### config.mk
export PLATFORM = ihp-sg13g2
export DESIGN_NAME = scoreboard
export DESIGN_NICKNAME = d
export VERILOG_FILES = /design/src/rtl/scoreboard_pkg.sv /design/src/rtl/scoreboard_seg7.sv /design/src/rtl/scoreboard.sv
export SDC_FILE = /design/constraint.sdc
export NUM_CORES = 1
export LEC_CHECK = 0
export BUFFER_PORTS_ARGS = -buffer_cell sg13g2_buf_2
export CORE_AREA = 17 17 80 83
export DETAILED_ROUTE_END_ITERATION = 12
export DIE_AREA = 0 0 97 100
export PLACE_DENSITY_LB_ADDON = 0.1
export SYNTH_ARGS = -nofsm -noshare
export SYNTH_HDL_FRONTEND = slang
export SYNTH_HIERARCHICAL = 1
export SYNTH_SLANG_ARGS = --single-unit
### constraint.sdc
create_clock -name clk -period 0.9 [get_ports clk]
set_input_delay 0.135 -clock clk [delete_from_list [all_inputs] [get_ports clk]]
set_output_delay 0.135 -clock clk [all_outputs]
set_load 0.02 [all_outputs]
### src/rtl/scoreboard_pkg.sv
// Shared types and segment constants for the tug-of-war match scoreboard.
//   sb_state_t   : match FSM state (PLAY, LEFT_MATCH, RIGHT_MATCH)
//   SEG_*        : active-low {g,f,e,d,c,b,a} patterns for the winner display
//   digit_to_seg : 4-bit value to active-low decimal digit, blank for 10..15
package scoreboard_pkg;

   typedef enum logic [1:0] {
      PLAY        = 2'd0,
      LEFT_MATCH  = 2'd1,
      RIGHT_MATCH = 2'd2
   } sb_state_t;

   localparam logic [6:0] SEG_BLANK = 7'b1111111;
   localparam logic [6:0] SEG_L     = 7'b1000111;
   localparam logic [6:0] SEG_R     = 7'b0101111;

   function automatic logic [6:0] digit_to_seg(input logic [3:0] digit);
      logic [6:0] seg;
      unique case (digit)
         4'd0:    seg = 7'b1000000;
         4'd1:    seg = 7'b1111001;
         4'd2:    seg = 7'b0100100;
         4'd3:    seg = 7'b0110000;
         4'd4:    seg = 7'b0011001;
         4'd5:    seg = 7'b0010010;
         4'd6:    seg = 7'b0000010;
         4'd7:    seg = 7'b1111000;
         4'd8:    seg = 7'b0000000;
         4'd9:    seg = 7'b0010000;
         default: seg = SEG_BLANK;
      endcase
      return seg;
   endfunction

endpackage

### src/rtl/scoreboard_seg7.sv
// seg7: combinational 4-bit to active-low seven-segment decoder.
//   digit_i : value to show (0..9 decoded, 10..15 blank)
//   seg_o   : segments {g,f,e,d,c,b,a}, active low
module seg7
   import scoreboard_pkg::*;
(
   input  logic [3:0] digit_i,
   output logic [6:0] seg_o
);

   always_comb begin
      seg_o = digit_to_seg(digit_i);
   end

endmodule

### src/rtl/scoreboard.sv
// scoreboard: counts round wins per player and latches the match winner.
//   clk        : system clock
//   Reset      : synchronous active-high reset, clears everything
//   leftWon    : one-cycle pulse, left player won a round
//   rightWon   : one-cycle pulse, right player won a round
//   newMatch   : synchronous clear of scores and winner, back to play
//   leftScore  : left round wins, 0..WIN_TARGET
//   rightScore : right round wins, 0..WIN_TARGET
//   matchOver  : a match winner is latched
//   leftMatch  : left won the match
//   rightMatch : right won the match
//   leftHex    : active-low digit for leftScore
//   rightHex   : active-low digit for rightScore
//   winHex     : blank in play, 'L' or 'r' once the match is decided
module scoreboard
   import scoreboard_pkg::*;
#(
   parameter int unsigned WIN_TARGET = 7
) (
   input  logic       clk,
   input  logic       Reset,
   input  logic       leftWon,
   input  logic       rightWon,
   input  logic       newMatch,
   output logic [3:0] leftScore,
   output logic [3:0] rightScore,
   output logic       matchOver,
   output logic       leftMatch,
   output logic       rightMatch,
   output logic [6:0] leftHex,
   output logic [6:0] rightHex,
   output logic [6:0] winHex
);

   localparam logic [3:0] Target = 4'(WIN_TARGET);

   sb_state_t  state_q, state_d;
   logic [3:0] left_score_q, left_score_d;
   logic [3:0] right_score_q, right_score_d;

   // Scores stop at Target because reaching it leaves PLAY, and only PLAY counts.
   always_comb begin
      state_d       = state_q;
      left_score_d  = left_score_q;
      right_score_d = right_score_q;

      if (newMatch) begin
         state_d       = PLAY;
         left_score_d  = 4'd0;
         right_score_d = 4'd0;
      end else if (state_q == PLAY) begin
         if (leftWon && !rightWon) begin
            left_score_d = left_score_q + 4'd1;
            if (left_score_d == Target) begin
               state_d = LEFT_MATCH;
            end
         end else if (rightWon && !leftWon) begin
            right_score_d = right_score_q + 4'd1;
            if (right_score_d == Target) begin
               state_d = RIGHT_MATCH;
            end
         end
         // Both pulses together is an upstream fault: hold.
      end
   end

   always_ff @(posedge clk) begin
      if (Reset) begin
         state_q       <= PLAY;
         left_score_q  <= 4'd0;
         right_score_q <= 4'd0;
      end else begin
         state_q       <= state_d;
         left_score_q  <= left_score_d;
         right_score_q <= right_score_d;
      end
   end

   always_comb begin
      leftScore  = left_score_q;
      rightScore = right_score_q;
      matchOver  = (state_q != PLAY);
      leftMatch  = (state_q == LEFT_MATCH);
      rightMatch = (state_q == RIGHT_MATCH);
      unique case (state_q)
         LEFT_MATCH:  winHex = SEG_L;
         RIGHT_MATCH: winHex = SEG_R;
         default:     winHex = SEG_BLANK;
      endcase
   end

   seg7 u_left_seg (
      .digit_i (left_score_q),
      .seg_o   (leftHex)
   );

   seg7 u_right_seg (
      .digit_i (right_score_q),
      .seg_o   (rightHex)
   );

endmodule

==> results of run 1 <==
-- final timing paths --
kind | start | to | slack, ns | cells after the start
worst max-delay path | rightScore[1] | rightHex[1] | -0.07 | 4
worst min-delay path | newMatch | rightScore[0] | 0.22 | 3
worst max register to register | leftScore[0] | leftScore[3] | 0.01 | 5
worst min register to register | state_q[1] | state_q[1] | 0.35 | 2
-- kinds of logic after synthesis --
kind of cell	Yosys count	synth area share, %
flip-flops	10	30.7
other	1	0.455
buffers and inverters	19	9.33
AND/OR/NAND/NOR	63	38.9
AO/OA/AOI/OAI	23	13.8
multiplexers	6	6.83
-- worst reg2reg max path: stages (launching register included) --
cell and delay, ns:
dfrbpq_2 0.22, buf_2 0.09, buf_2 0.10, nand3_1 0.10, nor3_2 0.10, mux2_1 0.17
-- layout make-up --
type | instances | area (µm²)
Clock buffer | 3 | 27.2
Fill cell | 222 | 1450
Inverter | 12 | 67.1
Multi-Input combinational cell | 92 | 989
Sequential cell | 10 | 504
Tie cell | 13 | 94.3
Timing Repair Buffer | 69 | 646
-- state kept, by name (all words and copies together), names as in the netlist --
| name | count |
|---|---|
| leftScore | 4 |
| rightScore | 4 |
| state_q | 2 |
-- metrics by stage --
step           std cells  utilization [%]
3_5_place_dp         179             54.8
3_3_place_gp         179             54.8
6_report             199             61.7
4_1_cts              194             59.4
2_1_floorplan        134                -
5_1_grt              199             61.7
-- metal layers --
metal | track usage (%) | vias up
Metal2 | 14.9 | 423
Metal3 | 7.90 | 13
Metal4 | 0 | 0
Metal5 | 0 | -
Metal1 | - | 553
-- Yosys cell counts, types with 4 or more instances --
master / number
a21oi_1: 7
a22oi_1: 4
and2_1: 7
buf_1: 5
dfrbpq_1: 10
inv_1: 12
mux2_1: 6
nand2_1: 10
nand2b_1: 4
nand3_1: 5
nor2_1: 14
nor3_2: 5
o21ai_1: 11
or2_1: 4
-- power by group through the flow --
stage                     sequential [W]  clock (W)  combinational, W
after floorplan                 0.000618          0         0.0000528
after global placement          0.000614          0         0.0000874
after detailed placement        0.000614          0         0.0000891
after CTS                       0.000605   0.000169         0.0000922
after global routing            0.000603   0.000196          0.000105
final                           0.000606   0.000164         0.0000951
-- timing repair --
action | CTS | global route
setup endpoints to repair | 14 | 22
pin swaps | 9 | 11
resized for setup | 23 | 15
gates cloned | 0 | 0
setup buffers | 14 | 5
==> impl_metrics.csv, run 1 <==
group,metric,value,unit
worst_setup_path,setup.worst_path.end_class,"output pin",
finish,fin_nets,206,
routing,drc,0,
worst_setup_path,cp_slowest_cell,"dfrbpq_2",
global_routing,grt_start_max_net_pins,9,
job,cap_viol_max_count,0,
power,vdd_drop_max,4.24,mV
place,detailed_place_hpwl,2830,µm
finish,fin_area,0.00233,mm²
power,seqPwrFrac,70.0,%
worst_setup_path,slowest_delay,0.23,ns
place,place_area,0.00207,mm²
logic_synthesis,synth_cell_types,26,
routing,vias_per_cell,4.97,
logic_synthesis,yosys_warnings,5,
finish,layout_common_cells,"buf_2 (52), buf_1 (16), tiehi (13), inv_1 (11), o21ai_1 (11)",
clock_tree,clk_latency,0.16,ns
routing,vias,989,
place,io_buffer_count,33,
finish,drive_gt1_share,44.2,%
global_routing,grt_pass1_wl,5840,µm
sta,rsz0062_at_grt,"true",
logic_synthesis,syn_area,0.00159,mm²
routing,drt_iter0_markers,48,
routing,wl_metal4,49,µm
clock_tree,cts_hold_repair.buffers,0,
routing,first_pass_iters,4,
routing,postRouteAntennaNets,0,
logic_synthesis,ys_seq_area_share,30.7,%
sta,finalCritPeriodShare,108,%
clock_tree,numCtsBuffers,3,
logic_synthesis,synth_top_area_share,30.7,%
sta,tns,-0.394,ns
clock_tree,root_buffer,"buf_2",
floorplanning,nWellTaps,0,
power,power_frac_clock,19.0,%
logic_synthesis,synth-main-ff-cell,"dfrbpq_1",
power,total_power,0.000865,W
clock_tree,cts.sinks,10,
place,pre_cts_ws,0.0297,ns
clock_tree,h-tree-depth,1,
power,cellLeakagePower,102,nW
sta,drv_slew,0,
sta,finalClockSkew,0.00225,ns
logic_synthesis,synth_seq_cells,10,
worst_setup_path,crit_chain,"and2_2 > or2_1 > a22oi_1 > buf_2",
global_routing,grt_pass1_vias,994,
worst_setup_path,cp_num_buf_inv,1,
routing,highest_layer,"Metal4",
routing,wl_metal3,1510,µm
clock_tree,ctsLongestPathBuffers,2,
finish,n_antenna_cell,0,
power,p_sw,0.000157,W
worst_setup_path,start_kind,"register",
power,p_per_area,372,mW/mm²
sta,finalWorstSetupSlack,-0.0694,ns
floorplanning,core_area,0.00377,mm²
sta,setup_viol,11,
sta,period_needed,0.969,ns
floorplanning,start_util,42.3,%
power,intPower,0.000708,W
floorplanning,boundaryPins,37,
floorplanning,die_w,97,µm
place,gp_congestion,0.475,
floorplanning,fp.dieH,100,µm
finish,mostFrequentLayoutCell,"buf_2",
logic_synthesis,netlist_instances,122,
status,status,"finished, violations left",
sta,max_freq,1030,MHz
sta,holdWs,0.221,ns
worst_setup_path,worstPathRequired,0.76,ns
clock_tree,clkSlewWorstSetupHoldPaths,0.06,ns
sta,drv_fanout,0,
logic_synthesis,synthTopCellsByArea,"dfrbpq_1 (31%), mux2_1 (6.8%), nor2_1 (6.4%)",
worst_setup_path,path_class,"register to output pin",
logic_synthesis,avgSynthCellArea,13.1,µm²
clock_tree,cts_tree,"built",
global_routing,overflow,0,
routing,routed_wl,3820,µm
sta,hold_violations,0,
global_routing,grt_usage,5.44,%
floorplanning,core.rowCount,16,
logic_synthesis,synth_top_area_cell,"dfrbpq_1",
sta,worst_pin_slew,0.286,ns
worst_setup_path,crit_family,"simple AND/OR/NAND/NOR gates",
finish,area_growth,46.0,%
global_routing,antenna_found_initial,0,
min_path,hold_path.class,"input pin to register",
status,violations,"setup timing",
floorplanning,dieArea,0.00970,mm²
power,comb_power_share,11.0,%
worst_setup_path,crit_arrival,0.83,ns
sta,maxSlewHeadroom,88.6,%
routing,routedLengthmetal2,2260,µm
routing,wl_per_cell,19.2,µm
power,switching_share,18.2,%
worst_setup_path,critPathMaxFanout,8,
(Power assumes the default switching activity.)
==> run 2: changes to the inputs <==
--- a/config.mk
+++ b/config.mk
@@ -6,10 +6,11 @@
 export NUM_CORES = 1
 export LEC_CHECK = 0
 export BUFFER_PORTS_ARGS = -buffer_cell sg13g2_buf_2
-export CORE_AREA = 17 17 80 83
+export CORE_AREA = 20 20 83 86
 export DETAILED_ROUTE_END_ITERATION = 12
-export DIE_AREA = 0 0 97 100
+export DIE_AREA = 0 0 103 106
 export PLACE_DENSITY_LB_ADDON = 0.1
+export SKIP_CTS_REPAIR_TIMING = 1
 export SYNTH_ARGS = -nofsm -noshare
 export SYNTH_HDL_FRONTEND = slang
 export SYNTH_HIERARCHICAL = 1
==> run 2 against run 1 <==
  * The run still ends with setup timing unresolved
  * Wire length grew 1.5%
  * Total power down 0.28%
  * Worst hold slack got worse by 0.011 ns
  * Cell area rose by 0.62%
  * Setup slack lost 0.0074 ns
  * Register-to-register slack better by 0.02 ns
  * Largest power group unchanged
==> impl_metrics.csv, run 2 (synthesis results as in run 1) <==
group,metric,value,unit
status,status,"finished, violations left",
status,violations,"setup timing",
worst_setup_path,r2r_start,"state_q[1]",
place,place_area,0.00207,mm²
place,detailed_place_hpwl,3010,µm
floorplanning,nWellTaps,0,
sta,period_needed,0.977,ns
sta,hold_violations,0,
power,p_per_area,368,mW/mm²
clock_tree,cts_tree,"built",
routing,wl_per_cell,19.7,µm
finish,fin_area,0.00234,mm²
sta,finalCritPeriodShare,109,%
floorplanning,fp.dieH,106,µm
floorplanning,start_util,42.3,%
worst_setup_path,r2r_setup_slack,0.03,ns
job,cap_viol_max_count,0,
routing,postRouteAntennaNets,0,
finish,layout_common_cells,"buf_2 (41), buf_1 (21), tiehi (13), nor2_1 (11), o21ai_1 (11)",
worst_setup_path,worstSetupEndpoint,"leftHex[0]",
worst_setup_path,rr_worst_depth,4,
finish,mostFrequentLayoutCell,"buf_2",
global_routing,antenna_found_initial,0,
clock_tree,clk_latency,0.16,ns
worst_setup_path,start_kind,"register",
worst_setup_path,path_class,"register to output pin",
floorplanning,die_w,103,µm
sta,finalWorstSetupSlack,-0.0768,ns
finish,fin_nets,204,
worst_setup_path,critPathMaxFanout,7,
worst_setup_path,crit_arrival,0.84,ns
floorplanning,core_area,0.00377,mm²
place,gp_congestion,0.507,
global_routing,grt_start_max_net_pins,9,
power,cellLeakagePower,101,nW
finish,area_growth,46.9,%
sta,drv_slew,0,
sta,maxSlewHeadroom,89.9,%
routing,vias,1019,
worst_setup_path,worstPathRequired,0.76,ns
sta,finalClockSkew,0.00543,ns
sta,setup_viol,13,
global_routing,grt_usage,4.67,%
routing,routed_wl,3870,µm
routing,drt_iter0_markers,53,
routing,drc,0,
clock_tree,cts.sinks,10,
sta,tns,-0.580,ns
routing,vias_per_cell,5.17,
global_routing,grt_pass1_vias,940,
floorplanning,boundaryPins,37,
sta,drv_fanout,0,
power,vdd_drop_max,6.49,mV
floorplanning,dieArea,0.0109,mm²
routing,first_pass_iters,4,
min_path,hold_path.class,"input pin to register",
sta,rsz0062_at_grt,"true",
clock_tree,h-tree-depth,1,
floorplanning,core.rowCount,16,
clock_tree,ctsLongestPathBuffers,2,
place,pre_cts_ws,0.0351,ns
worst_setup_path,setup.worst_path.end_class,"output pin",
sta,worst_pin_slew,0.253,ns
finish,drive_gt1_share,41.6,%
power,total_power,0.000863,W
global_routing,overflow,0,
worst_setup_path,r2r-end,"leftScore[1]",
clock_tree,numCtsBuffers,3,
finish,n_antenna_cell,0,
clock_tree,clkSlewWorstSetupHoldPaths,0.06,ns
clock_tree,root_buffer,"buf_2",
place,io_buffer_count,33,
sta,max_freq,1020,MHz
worst_setup_path,crit_start,"leftScore[0]",
min_path,holdPathStages,3,
global_routing,grt_pass1_wl,5730,µm
## run 2: cell types whose count changed in the layout (fill, tap and decap cells not counted)
cell	delta
a21oi_1	-2
a21oi_2	+2
buf_1	+5
buf_2	-11
buf_4	+2
buf_8	+2
dfrbpq_1	-1
dfrbpq_2	+1
inv_1	-2
inv_2	+2
nand2_1	+2
nand2_2	-2
nor2_1	+2
nor2_2	-2
## run 2: layer usage
metal | global-route usage, % | share of wire (%) | vias up | routed length [µm]
Metal1 | - | - | 548 | -
Metal2 | 12.1 | 58 | 453 | 2240
Metal3 | 7.27 | 41 | 18 | 1570
Metal4 | 0 | 1.5 | 0 | 57
Metal5 | 0 | 0 | - | 0
## run 2: cell type report
type	count	area [µm²]
clock buffer	3	27.2
fill	233	1430
inverter	12	70.8
multi-input combinational	92	985
sequential	10	506
tie	13	94.3
timing repair buffer	67	659
## run 2: how the worst min path moves through the flow
stage,startpoint,end,slack (ns)
floorplan,state_q[0],state_q[0],0.29
global placement,state_q[1],state_q[1],0.33
detailed placement,state_q[1],state_q[1],0.35
CTS,newMatch,leftScore[0],0.21
global route,newMatch,leftScore[0],0.23
finish,newMatch,leftScore[0],0.21
## run 2: per-stage QoR
stage,hold WS [ns],std cells,utilization [%]
global placement,0.331,182,54.8
global route,0.226,197,62.1
finish,0.210,197,62.1
CTS,0.206,185,55.5
floorplan,0.289,134,-
detailed placement,0.346,182,54.8
## run 2: where the power goes
part           internal [W]  switching [W]
logic             0.0000391      0.0000565
clock network     0.0000665      0.0000939
registers          0.000603     0.00000390
## run 2: worst max-delay path, cell delays in order, from the launching register on
cell,delay (ns)
dfrbpq_2,0.23
buf_2,0.11
nor2_1,0.04
a22oi_1,0.13
nand2_1,0.07
buf_2,0.10
==> run 3: changes to the inputs <==
==> constraint.sdc (replaced) <==
create_clock -name clk -period 0.9 [get_ports clk]
set_input_delay 0.27 -clock clk [delete_from_list [all_inputs] [get_ports clk]]
set_output_delay 0.27 -clock clk [all_outputs]
set_load 0.02 [all_outputs]
==> run 3 against run 2 <==
  * Sequential share of layout area fell by 3.0 points
  * First-iteration DRC count fell by 32%
  * Highest routed layer unchanged
  * Cell count rose by 3.6%
  * Largest power group unchanged
  * Flip-flop and latch count did not move
  * The run still ends with setup timing unresolved
==> impl_metrics.csv, run 3 (synthesis results as in run 1) <==
group,metric,value,unit
status,status,"finished, violations left",
status,violations,"setup timing",
sta,finalCritPeriodShare,124,%
worst_setup_path,cp_num_buf_inv,1,
finish,fill_cells,197,
floorplanning,fp.dieH,106,µm
routing,vias_per_cell,5.18,
worst_setup_path,crit_chain,"nor2_2 > o21ai_1 > nand3_1 > buf_2",
worst_setup_path,crit_arrival,0.85,ns
sta,drv_fanout,0,
worst_setup_path,crit_family,"flip-flops",
job,cap_viol_max_count,0,
global_routing,grt_usage,4.69,%
global_routing,antenna_found_initial,0,
finish,fin_area,0.00272,mm²
floorplanning,core_area,0.00377,mm²
sta,rsz0062_at_grt,"true",
power,cellLeakagePower,91.4,nW
worst_setup_path,critPathMaxFanout,6,
routing,drc,0,
place,gp_congestion,0.549,
global_routing,overflow,0,
finish,fin_nets,211,
place,place_area,0.00213,mm²
routing,wl_per_cell,20.6,µm
floorplanning,start_util,42.3,%
floorplanning,nWellTaps,0,
sta,hold_violations,0,
clock_tree,ctsLongestPathBuffers,2,
global_routing,grt_pass1_wl,5740,µm
global_routing,grt_pass1_vias,996,
sta,finalWorstSetupSlack,-0.218,ns
clock_tree,h-tree-depth,1,
worst_setup_path,crit_start,"rightScore[1]",
floorplanning,core.rowCount,16,
worst_setup_path,path_class,"register to output pin",
clock_tree,root_buffer,"buf_2",
clock_tree,numCtsBuffers,3,
routing,first_pass_iters,4,
worst_setup_path,r2r_start,"rightScore[1]",
sta,worst_pin_slew,0.140,ns
clock_tree,clkSlewWorstSetupHoldPaths,0.06,ns
routing,vias,1056,
power,p_per_area,319,mW/mm²
routing,postRouteAntennaNets,0,
finish,area_growth,70.8,%
finish,drive_gt1_share,45.6,%
sta,maxSlewHeadroom,94.4,%
finish,n_antenna_cell,0,
floorplanning,dieArea,0.0109,mm²
worst_setup_path,slowest_delay,0.26,ns
min_path,hp-start,"state_q[1]",
sta,tns,-2.92,ns
place,io_buffer_count,33,
place,pre_cts_ws,-0.0439,ns
sta,finalClockSkew,0.00401,ns
worst_setup_path,start_kind,"register",
clock_tree,cts_tree,"built",
global_routing,grt_start_max_net_pins,9,
sta,setup_viol,25,
clock_tree,clk_latency,0.16,ns
finish,layout_common_cells,"buf_2 (31), buf_1 (23), buf_8 (19), tiehi (13), o21ai_1 (11)",
finish,mostFrequentLayoutCell,"buf_2",
power,vdd_drop_max,2.23,mV
routing,drt_iter0_markers,36,
worst_setup_path,worstPathRequired,0.63,ns
sta,drv_slew,0,
worst_setup_path,setup.worst_path.end_class,"output pin",
place,detailed_place_hpwl,3020,µm
finish,instances_no_fill,204,
sta,max_freq,895,MHz
min_path,hold_path.class,"register to register",
sta,period_needed,1.12,ns
place,dp.cells,186,
routing,routed_wl,4200,µm
floorplanning,boundaryPins,37,
clock_tree,cts.sinks,10,
floorplanning,die_w,103,µm
worst_setup_path,cp_slowest_cell,"dfrbpq_2",
run 3: cell types whose count changed in the layout (fill, tap and decap cells not counted), moves of 2 or more:
cell     delta
buf_1       +2
buf_16      +3
buf_2      -10
buf_4       -2
buf_8      +14
nand2_1     -2
nand2_2     +2
nor2_1      -2
nor2_2      +2
run 3: path summary, 6_finish.rpt:
kind	to	cells past startpoint	slack [ns]
setup / recovery	rightHex[0]	4	-0.22
hold / removal	state_q[1]	2	0.34
setup reg to reg	rightScore[3]	5	-0.03
hold reg to reg	state_q[1]	2	0.34
run 3: cell type report:
| cell class | instances | area [µm²] | area share (%) |
|---|---|---|---|
| Tie cell | 13 | 94.3 | 3.46 |
| Clock buffer | 3 | 27.2 | 0.999 |
| Timing Repair Buffer | 74 | 1020 | 37.4 |
| Multi-Input combinational cell | 92 | 1000 | 36.8 |
| Inverter | 12 | 72.6 | 2.66 |
| Sequential cell | 10 | 506 | 18.6 |
run 3: through the flow:
step	hold WS (ns)	total power [W]	utilization [%]
final	0.344	0.000867	72.2
after global routing	0.359	0.000896	72.2
after CTS	0.367	0.000859	57.2
after detailed placement	0.351	0.000706	56.5
after global placement	0.331	0.000704	56.5
after floorplan	0.289	0.000673	-
run 3: tightest hold or removal path: cells and delay by family, from the launching register on:
family          cells  cell delay [ns]
compound gates      1             0.06
buf+inv             1             0.06
flops               1             0.20
run 3: report_power, final:
| group | total, W | switching [W] | internal, W |
|---|---|---|---|
| Sequential | 0.000608 | 0.00000424 | 0.000603 |
| Clock | 0.000159 | 0.0000929 | 0.0000664 |
| Combinational | 0.000101 | 0.0000571 | 0.0000434 |
| Total | 0.000867 | 0.000154 | 0.000713 |
run 3: routing by layer:
layer	wire length (µm)	part of all wire, %	GRT usage, %
Metal2	2270	54	11.1
Metal3	1860	44	8.10
Metal4	72	1.7	0
Metal5	0	0	0
